<file path="src/rtl/vpu_wb_pkg.sv">
// Shared definitions for the VPU write-back collector: lane width, FSM state
// encodings and the FIFO entry width helper.
package vpu_wb_pkg;

  localparam int LANE_W = 8;

  localparam logic [1:0] ST_IDLE  = 2'd0;
  localparam logic [1:0] ST_RUN   = 2'd1;
  localparam logic [1:0] ST_DRAIN = 2'd2;
  localparam logic [1:0] ST_DONE  = 2'd3;

  // One entry holds {address, P data lanes, P nonzero flags}.
  function automatic int fifo_entry_w(input int aw, input int p);
    return aw + p * (LANE_W + 1);
  endfunction

endpackage

</file>
<file path="src/rtl/vpu_wb_fifo.sv">
// Show-ahead synchronous FIFO with asynchronous reset: head always shows the
// oldest entry, and push/pop may coincide even when full.
module vpu_wb_fifo #(
  parameter int W     = 8,
  parameter int DEPTH = 4,
  parameter int CW    = $clog2(DEPTH) + 1
) (
  input  logic          clk,
  input  logic          rst,
  input  logic          push_i,
  input  logic [W-1:0]  push_data_i,
  input  logic          pop_i,
  output logic [W-1:0]  head_o,
  output logic          empty_o,
  output logic [CW-1:0] count_o
);

  localparam int PW = $clog2(DEPTH);

  logic [W-1:0]  mem_q [DEPTH];
  logic [PW-1:0] wr_ptr_q, wr_ptr_d;
  logic [PW-1:0] rd_ptr_q, rd_ptr_d;
  logic [CW-1:0] cnt_q, cnt_d;
  logic          empty, full, do_push, do_pop;

  assign empty   = (cnt_q == '0);
  assign full    = (cnt_q == CW'(DEPTH));
  assign do_pop  = pop_i & ~empty;
  // A pop in the same cycle frees the slot the push lands in.
  assign do_push = push_i & (~full | do_pop);

  always_comb begin
    wr_ptr_d = wr_ptr_q;
    rd_ptr_d = rd_ptr_q;
    cnt_d    = cnt_q;
    if (do_push) wr_ptr_d = wr_ptr_q + PW'(1);
    if (do_pop)  rd_ptr_d = rd_ptr_q + PW'(1);
    if (do_push && !do_pop) cnt_d = cnt_q + CW'(1);
    if (!do_push && do_pop) cnt_d = cnt_q - CW'(1);
  end

  always_ff @(posedge clk or posedge rst) begin
    if (rst) begin
      for (int i = 0; i < DEPTH; i++) mem_q[i] <= '0;
      wr_ptr_q <= '0;
      rd_ptr_q <= '0;
      cnt_q    <= '0;
    end else begin
      if (do_push) mem_q[wr_ptr_q] <= push_data_i;
      wr_ptr_q <= wr_ptr_d;
      rd_ptr_q <= rd_ptr_d;
      cnt_q    <= cnt_d;
    end
  end

  assign head_o  = mem_q[rd_ptr_q];
  assign empty_o = empty;
  assign count_o = cnt_q;

endmodule

</file>
<file path="src/rtl/vpu_wb_collector.sv">
// Write-back collector: tags issued VPU ops, captures results VPU_LAT cycles later,
// buffers them and drains to memory with an auto-incrementing address. Option: ZERO_SKIP_EN.
module vpu_wb_collector
  import vpu_wb_pkg::*;
#(
  parameter int P       = 64,
  parameter int VPU_LAT = 1,
  parameter int DEPTH   = 4,
  parameter int AW      = 12
) (
  input  logic                clk,
  input  logic                rst,
  input  logic                start,
  input  logic [AW-1:0]       base_addr,
  input  logic                iss_valid,
  input  logic                iss_last,
  output logic                iss_ready,
  input  logic [P*LANE_W-1:0] vpu_rslt,
  input  logic [P-1:0]        vpu_nonz,
  output logic                wr_valid,
  input  logic                wr_ready,
  output logic [AW-1:0]       wr_addr,
  output logic [P*LANE_W-1:0] wr_data,
  output logic [P-1:0]        wr_nonz,
  output logic                busy,
  output logic                done,
  output logic [AW-1:0]       skip_cnt,
  output logic [1:0]          state_dbg
);

  localparam int EW = fifo_entry_w(AW, P);
  localparam int CW = $clog2(DEPTH) + 1;
  localparam int OW = CW + 1;

  // Handshakes: an issue transfers when iss_valid & iss_ready, a write when
  // wr_valid & wr_ready; wr_* hold steady while wr_valid is high and not accepted.

  logic [1:0]         state_q, state_d;
  logic [AW-1:0]      addr_q, addr_d;
  logic [VPU_LAT-1:0] tag_q, tag_d;
  logic               iss_acc, capture, push, pop, fifo_empty, tag_any, drain_clear;
  logic [CW-1:0]      fifo_count, inflight;
  logic [OW-1:0]      occupancy;
  logic [P-1:0]       nonz_rev;
  logic [EW-1:0]      push_entry, head;

  always_comb begin
    inflight = '0;
    for (int k = 0; k < VPU_LAT; k++) inflight = inflight + CW'(tag_q[k]);
  end

  // Buffered plus in-flight never exceeds DEPTH, so every result has a slot.
  assign occupancy = OW'(fifo_count) + OW'(inflight);
  assign iss_ready = (state_q == ST_RUN) && (occupancy < OW'(DEPTH));
  assign iss_acc   = iss_valid & iss_ready;
  assign tag_any   = |tag_q;
  assign capture   = tag_q[VPU_LAT-1];

  always_comb begin
    tag_d    = '0;
    tag_d[0] = iss_acc;
    for (int k = 1; k < VPU_LAT; k++) tag_d[k] = tag_q[k-1];
  end

  always_comb begin
    nonz_rev = '0;
    for (int i = 0; i < P; i++) nonz_rev[i] = vpu_nonz[P-1-i];
  end

  assign push_entry  = {addr_q, vpu_rslt, nonz_rev};
  assign wr_valid    = ~fifo_empty;
  assign pop         = wr_valid & wr_ready;
  // The job is finished once this cycle's write empties the pipeline.
  assign drain_clear = ~tag_any & (fifo_empty | ((fifo_count == CW'(1)) & pop));

  always_comb begin
    state_d = state_q;
    case (state_q)
      ST_IDLE:  if (start) state_d = ST_RUN;
      ST_RUN:   if (iss_acc && iss_last) state_d = ST_DRAIN;
      ST_DRAIN: if (drain_clear) state_d = ST_DONE;
      ST_DONE:  state_d = ST_IDLE;
      default:  state_d = ST_IDLE;
    endcase
  end

  always_comb begin
    addr_d = addr_q;
    if (state_q == ST_IDLE && start) addr_d = base_addr;
    else if (capture)                addr_d = addr_q + AW'(1);
  end

  always_ff @(posedge clk or posedge rst) begin
    if (rst) begin
      state_q <= ST_IDLE;
      addr_q  <= '0;
      tag_q   <= '0;
    end else begin
      state_q <= state_d;
      addr_q  <= addr_d;
      tag_q   <= tag_d;
    end
  end

`ifdef ZERO_SKIP_EN
  logic [AW-1:0] skip_q, skip_d;
  logic          cap_zero;

  // An all-zero vector keeps its address slot but is never written.
  assign cap_zero = ~|vpu_nonz;
  assign push     = capture & ~cap_zero;

  always_comb begin
    skip_d = skip_q;
    if (state_q == ST_IDLE && start) skip_d = '0;
    else if (capture && cap_zero)    skip_d = skip_q + AW'(1);
  end

  always_ff @(posedge clk or posedge rst) begin
    if (rst) skip_q <= '0;
    else     skip_q <= skip_d;
  end

  assign skip_cnt = skip_q;
`else
  assign push     = capture;
  assign skip_cnt = '0;
`endif

  vpu_wb_fifo #(
    .W     (EW),
    .DEPTH (DEPTH),
    .CW    (CW)
  ) u_fifo (
    .clk         (clk),
    .rst         (rst),
    .push_i      (push),
    .push_data_i (push_entry),
    .pop_i       (pop),
    .head_o      (head),
    .empty_o     (fifo_empty),
    .count_o     (fifo_count)
  );

  assign wr_addr   = head[EW-1 -: AW];
  assign wr_data   = head[EW-AW-1 -: P*LANE_W];
  assign wr_nonz   = head[P-1:0];
  assign busy      = (state_q != ST_IDLE);
  assign done      = (state_q == ST_DONE);
  assign state_dbg = state_q;

endmodule

</file>
<file path="config.mk">
export PLATFORM = asap7
export DESIGN_NAME = vpu_wb_collector
export DESIGN_NICKNAME = d
export VERILOG_FILES = /design/src/rtl/vpu_wb_pkg.sv /design/src/rtl/vpu_wb_fifo.sv /design/src/rtl/vpu_wb_collector.sv
export SDC_FILE = /design/constraint.sdc
export NUM_CORES = 2
export LEC_CHECK = 0
export BUFFER_PORTS_ARGS = -buffer_cell BUFx2_ASAP7_75t_R
export CAP_MARGIN = 20
export CORE_MARGIN = 0.75
export CORE_UTILIZATION = 30
export CORNER = BC
export CTS_BUF_LIST = BUFx8_ASAP7_75t_R BUFx16f_ASAP7_75t_R
export DETAILED_ROUTE_END_ITERATION = 6
export MAX_ROUTING_LAYER = M5
export REMOVE_ABC_BUFFERS = 1
export SETUP_SLACK_MARGIN = 5.0
export SLEW_MARGIN = 20
export SYNTH_ARGS = -nofsm -noshare
export SYNTH_HDL_FRONTEND = slang
export SYNTH_HIERARCHICAL = 1
export SYNTH_MINIMUM_KEEP_SIZE = 0
export SYNTH_SLANG_ARGS = --single-unit
</file>
<file path="constraint.sdc">
# times in ps, capacitances in fF
create_clock -name clk -period 5320 [get_ports clk]
set_input_delay 266 -clock clk [delete_from_list [all_inputs] [get_ports clk]]
set_output_delay 266 -clock clk [all_outputs]
set_load 5 [all_outputs]
</file>
# [Yosys cells after proc, flatten, opt, wreduce, memory -nomap -nowiden]
# Cells that the tools add are included.
[word_totals] inputBits=594 out_inout_bits=606 word_cells=69 reg_bits=2374
[op_classes] n_reduce_logical=14 mux=14 eq_ne=8 bitwise=13 n_addsub=6 magnitude_cmp=4
[ops] op="bitwise mux 2352 bit" n=1
[ops] op="2-to-1 mux 588 bit" n=3
[ops] op="binary-select mux 588 bit (select 2 bit)" n=1
[ops] op="demux 588 bit (select 2 bit)" n=1
[ops] op="2-to-1 mux 12 bit" n=2
[ops] op="adder 12 x 1 -> 12 bit (second input constant)" n=1
[ops] op="case mux 2 bit (4 select lines)" n=1
[ops] op="AND 1 bit" n=6
[ops] op="greater-or-equal comparator 3 bit (second input constant)" n=2
[ops] op="logical AND 1 bit" n=6
[ops] op="2-to-1 mux 2 bit" n=3
[ops] op="2-to-1 mux 3 bit" n=2
[ops] op="inverter 2 -> 3 bit" n=2
[ops] op="nonzero test 2 bit" n=3
[ops] op="adder 2 x 1 -> 2 bit (second input constant)" n=2
[ops] op="adder 3 x 1 -> 4 bit" n=1
[ops] op="== test 2 bit (second input constant)" n=2
[ops] op="< comparator 4 x 3 -> 1 bit (second input constant)" n=1
[ops] op="inequality test 2 bit (second input constant)" n=2
[ops] op="adder 3 x 1 -> 3 bit (second input constant)" n=1
[ops] op="== test 3 x 1 -> 1 bit (second input constant)" n=1
[ops] op="== test 3 bit (second input constant)" n=1
[ops] op="logical NOT 3 bit" n=1
[ops] op="< comparator 3 x 1 -> 1 bit (second input constant)" n=1
[ops] op="other kinds (8)" n=12

# [Longest topological paths before layout]
[depth] depth_word=9 depth_mapped=11 ltp_nobuf=7

# [By module]
# The synthesis kept the hierarchy.
[modules_own_cells] mod="vpu_wb_fifo" cells_per_inst=12204 instances=1 seq_area_each_um2=894.250 area_each_um2=1752.618
[modules_own_cells] mod="vpu_wb_collector" cells_per_inst=118 instances=1 seq_area_each_um2=5.686 area_each_um2=14.609

# [Worst setup path before layout]
# Ideal clock, no wire load.
[synth_timing] path_kind="register -> output" start="register u_fifo.rd_ptr_q[0]" end="output port wr_addr[0]" setup_slack_ps=4871.2 arrival_time_ps=182.8 n_path_buf=4 path_stages_with_launch=8 required_time_ps=5054.0 cell_sequence="DFFASRHQNx1 BUFx2 BUFx3 BUFx2 BUFx2 NAND2x1 OA211x2 AO21x1"
[synth_via] elab_chain_len=4
[synth_rtl] element="start: declaration" line="vpu_wb_fifo.sv:22" source="logic [PW-1:0] rd_ptr_q, rd_ptr_d;"
[synth_rtl] element="start signal: assignment" line="vpu_wb_fifo.sv:51" source="rd_ptr_q <= rd_ptr_d;"
[synth_rtl] element="inverter 2 -> 3 bit (not written as such)" line="vpu_wb_fifo.sv:56" source="assign head_o = mem_q[rd_ptr_q];"
[synth_rtl] element="binary-select mux 588 bit (select 2 bit)" line="vpu_wb_fifo.sv:56"
[synth_rtl] element="2-to-1 mux 588 bit (not written as such) (2 in series)" line="vpu_wb_fifo.sv:56"
[synth_rtl] element="end: declaration" line="vpu_wb_collector.sv:22" source="output logic [AW-1:0] wr_addr,"
# No other way between the ends. The select of a mux whose other input is x is not followed.

# [Final worst setup path]
[layout_timing] start="register u_fifo.rd_ptr_q[0]" end="output port wr_data[106]"
[layout_via] elab_chain_len=4
[layout_rtl] element="inverter 2 -> 3 bit (not written as such)" line="vpu_wb_fifo.sv:56"
[layout_rtl] element="binary-select mux 588 bit (select 2 bit)" line="vpu_wb_fifo.sv:56"
[layout_rtl] element="2-to-1 mux 588 bit (not written as such) (2 in series)" line="vpu_wb_fifo.sv:56"
[layout_rtl] element="end: declaration" line="vpu_wb_collector.sv:23" source="output logic [P*LANE_W-1:0] wr_data,"
# No other way between the ends. The select of a mux whose other input is x is not followed.

==> impl_metrics.json <==
{
  "status": "finished, violations left",
  "violations": "max-slew violations",
  "grt_max_degree": 144,
  "synth.cell_area_um2": 1767,
  "worst_clock_skew_ps": 12.39,
  "start_kind": "register",
  "tightestPinTransition_ps": 351.0,
  "syn_area_per_cell_um2": 0.1434,
  "cts_max_path_buffers": 4,
  "vias": 122600,
  "grtUsageTotal_pct": 11.32,
  "holdWs_ps": 48.08,
  "rows": 284,
  "design.final.nets": 15810,
  "tritoncts": "done",
  "dr.pass1.iters": 4,
  "post_cts_resized": 0,
  "synth_common_cells": "NAND2x1, OA21x2, DFFASRHQNx1",
  "drtAntennaViolNets": 0,
  "dieArea_um2": 6123,
  "fmax_ghz": 1.007,
  "post-route-period-util_pct": 18.67,
  "die_height_um": 78.25,
  "p_leak_nw": 940.7,
  "critPathKind": "reg2out",
  "hold_buffers": 0,
  "area_growth_pct": 12.98,
  "cp_max_fo": 114,
  "drt_iter0_markers": 2620,
  "htreeDepth": 4,
  "grt.overflow.total": 0,
  "synthTopCellsByArea": "DFFASRHQNx1, OA21x2, NAND2x1",
  "period_needed_ps": 993.4,
  "cts_setup_buffers": 0,
  "finalWorstSetupSlack_ps": 4327,
  "via_per_inst": 7.512,
  "place_congestion": 0.6155,
  "async_flop_share_pct": 100.0,
  "synth_cell_type_count": 32,
  "drive_gt1_share_pct": 33.69,
  "synth-seq-cells": 2374,
  "cts_inserted_buffers": 141,
  "synth_flop_cell": "DFFASRHQNx1",
  "start_util_pct": 30.03,
  "slew-limit-headroom_pct": -9.686,
  "dp_slack_ps": 4503,
  "wirelength_um": 46140,
  "drcViolationCount": 0,
  "routedWlPerCell_um": 2.828,
  "synth_cells": 12320,
  "hold_viol_final": 0,
  "p_per_area_nw_per_um2": 2221,
  "end_kind": "output pin",
  "synth.most_common_cell": "NAND2x1",
  "die_w_um": 78.25,
  "finalMaxSlewViolations": 41,
  "coreArea_um2": 5884,
  "grt_pass1_vias": 106900,
  "post-route-util_pct": 33.93,
  "io_pins": 1200,
  "yosysWarningCount": 33,
  "arrival_ps": 727,
  "hp-class": "reg2reg",
  "setup_viol": 0,
  "synth_top_area_share_pct": 50.92,
  "io_buffers": 1187,
  "hpwl_um": 28920,
  "clock_latency_ps": 100,
  "clock_sink_count": 2374,
  "clk_pin_slew_ps": 20,
  "drv_cap": 0,
  "synth-seq-area-share_pct": 50.92,
  "insertedDiodeCount": 0,
  "ir_drop_v": 0.0006371,
  "critPathRequiredTime_ps": 5054,
  "cts-root-buf": "BUFx16f",
  "rsz0062_at_grt": "no",
  "yosys.area.top_type": "DFFASRHQNx1",
  "grt_first_pass_wirelength_um": 66970
}
[layout make-up]
| class | instances | area, um2 |
|---|---|---|
| Multi-Input combinational cell | 7744 | 739.5 |
| Timing Repair Buffer | 1368 | 111.8 |
| Fill cell | 27180 | 3887 |
| Tie cell | 2386 | 104.4 |
| Tap cell | 997 | 29.07 |
| Inverter | 1201 | 52.60 |
| Clock inverter | 76 | 8.340 |
| Clock buffer | 172 | 50.94 |
| Sequential cell | 2374 | 899.9 |
[where the power goes]
group | leakage (nW) | switching, mW | total, mW | internal [mW]
sequential | 289 | 0.244 | 1.47 | 1.22
clock | 55.8 | 0.261 | 0.539 | 0.278
combinational | 596 | 1.22 | 2.43 | 1.21
total | 941 | 1.72 | 4.44 | 2.71
[metal layers]
layer | vias up | wire (um) | GRT usage (%) | part of all wire [%]
M1 | 43630 | - | - | -
M5 | 0 | 2311 | 2.651 | 5.0
M7 | - | 0 | - | 0
M4 | 1039 | 5748 | 3.716 | 12
M2 | 70880 | 17520 | 20.53 | 38
M3 | 7041 | 20560 | 16.14 | 45
M6 | 0 | 0 | - | 0
[worst max-delay path, stage by stage (launching register included)]
cell	delay [ps]
DFFASRHQNx1	50
BUFx6f	39
BUFx3	71
BUFx6f	55
BUFx3	70
BUFx3	64
NAND2x1	28
OA211x2	23
AO21x1	12
BUFx2	20
[cell families after synthesis]
kind of cell / share of synthesized area (%)
XOR/XNOR: 0.1221
other: 0.007425
AO/OA/AOI/OAI: 26.88
flip-flops: 50.92
buffers and inverters: 7.226
AND/OR/NAND/NOR: 14.84
[sequential cells by signal, indices dropped and copies added (netlist names)]
register / cells
u_fifo/rd_ptr_q: 2
state_dbg: 2
capture: 1
u_fifo/count_o: 3
u_fifo/mem_q: 2352
addr_q: 12
u_fifo/wr_ptr_q: 2
[final timing paths]
path                                    startpoint                  to  slack (ps)  cells past startpoint
min in group asynchronous                      rst  u_fifo/mem_q[1698]         178                      2
max in group asynchronous                      rst   u_fifo/mem_q[319]        4801                      6
worst min register to register   u_fifo/mem_q[422]   u_fifo/mem_q[422]          48                      2
worst max register to register   u_fifo/count_o[2]   u_fifo/mem_q[820]        4716                     10
worst min-delay path             u_fifo/mem_q[422]   u_fifo/mem_q[422]          48                      2
worst max-delay path            u_fifo/rd_ptr_q[0]        wr_data[106]        4327                      9
[layout by cell type (no fill, tap or decap), types with 2 or more instances in the layout]
| cell | synthesis | routed |
|---|---|---|
| XNOR2x2 | 6 | 6 |
| CKINVDCx5p33 | 0 | 2 |
| OA21x2 | 2942 | 2942 |
| DFFASRHQNx1 | 2374 | 2374 |
| INVx2 | 1 | 20 |
| INVx5 | 0 | 5 |
| INVx4 | 0 | 7 |
| OR5x1 | 3 | 3 |
| BUFx8 | 0 | 29 |
| AND2x2 | 13 | 13 |
| INVx1 | 1200 | 1220 |
| AO21x1 | 1193 | 1192 |
| OA211x2 | 591 | 591 |
| INVx8 | 0 | 4 |
| OR4x1 | 2 | 2 |
| BUFx3 | 99 | 88 |
| TIEHIx1 | 2 | 2374 |
| BUFx2 | 885 | 1187 |
| OR3x1 | 10 | 10 |
| XNOR2x1 | 5 | 5 |
| CKINVDCx12 | 0 | 3 |
| NAND2x1 | 2945 | 2944 |
| TIELOx1 | 1 | 12 |
| AO211x2 | 2 | 2 |
| BUFx16f | 0 | 166 |
| BUFx6f | 4 | 70 |
| XOR2x2 | 2 | 2 |
| OR2x2 | 4 | 4 |
| NOR2x1 | 4 | 4 |
| OAI21x1 | 5 | 5 |
| AO21x2 | 1 | 2 |
| INVx3 | 0 | 10 |
| CKINVDCx6p67 | 0 | 2 |
| AND3x1 | 10 | 10 |
[stage by stage]
stage	total power, mW	cell area [um2]	instances	TNS [ps]
floorplan	6.240	1796	13710	-1994400
global placement	3.884	1930	16050	0
detailed placement	3.893	1931	16050	0
CTS	4.433	1990	16300	0
global route	4.579	1997	16320	0
finish	4.435	1997	16320	0
Power figures use the tool's default switching activity.
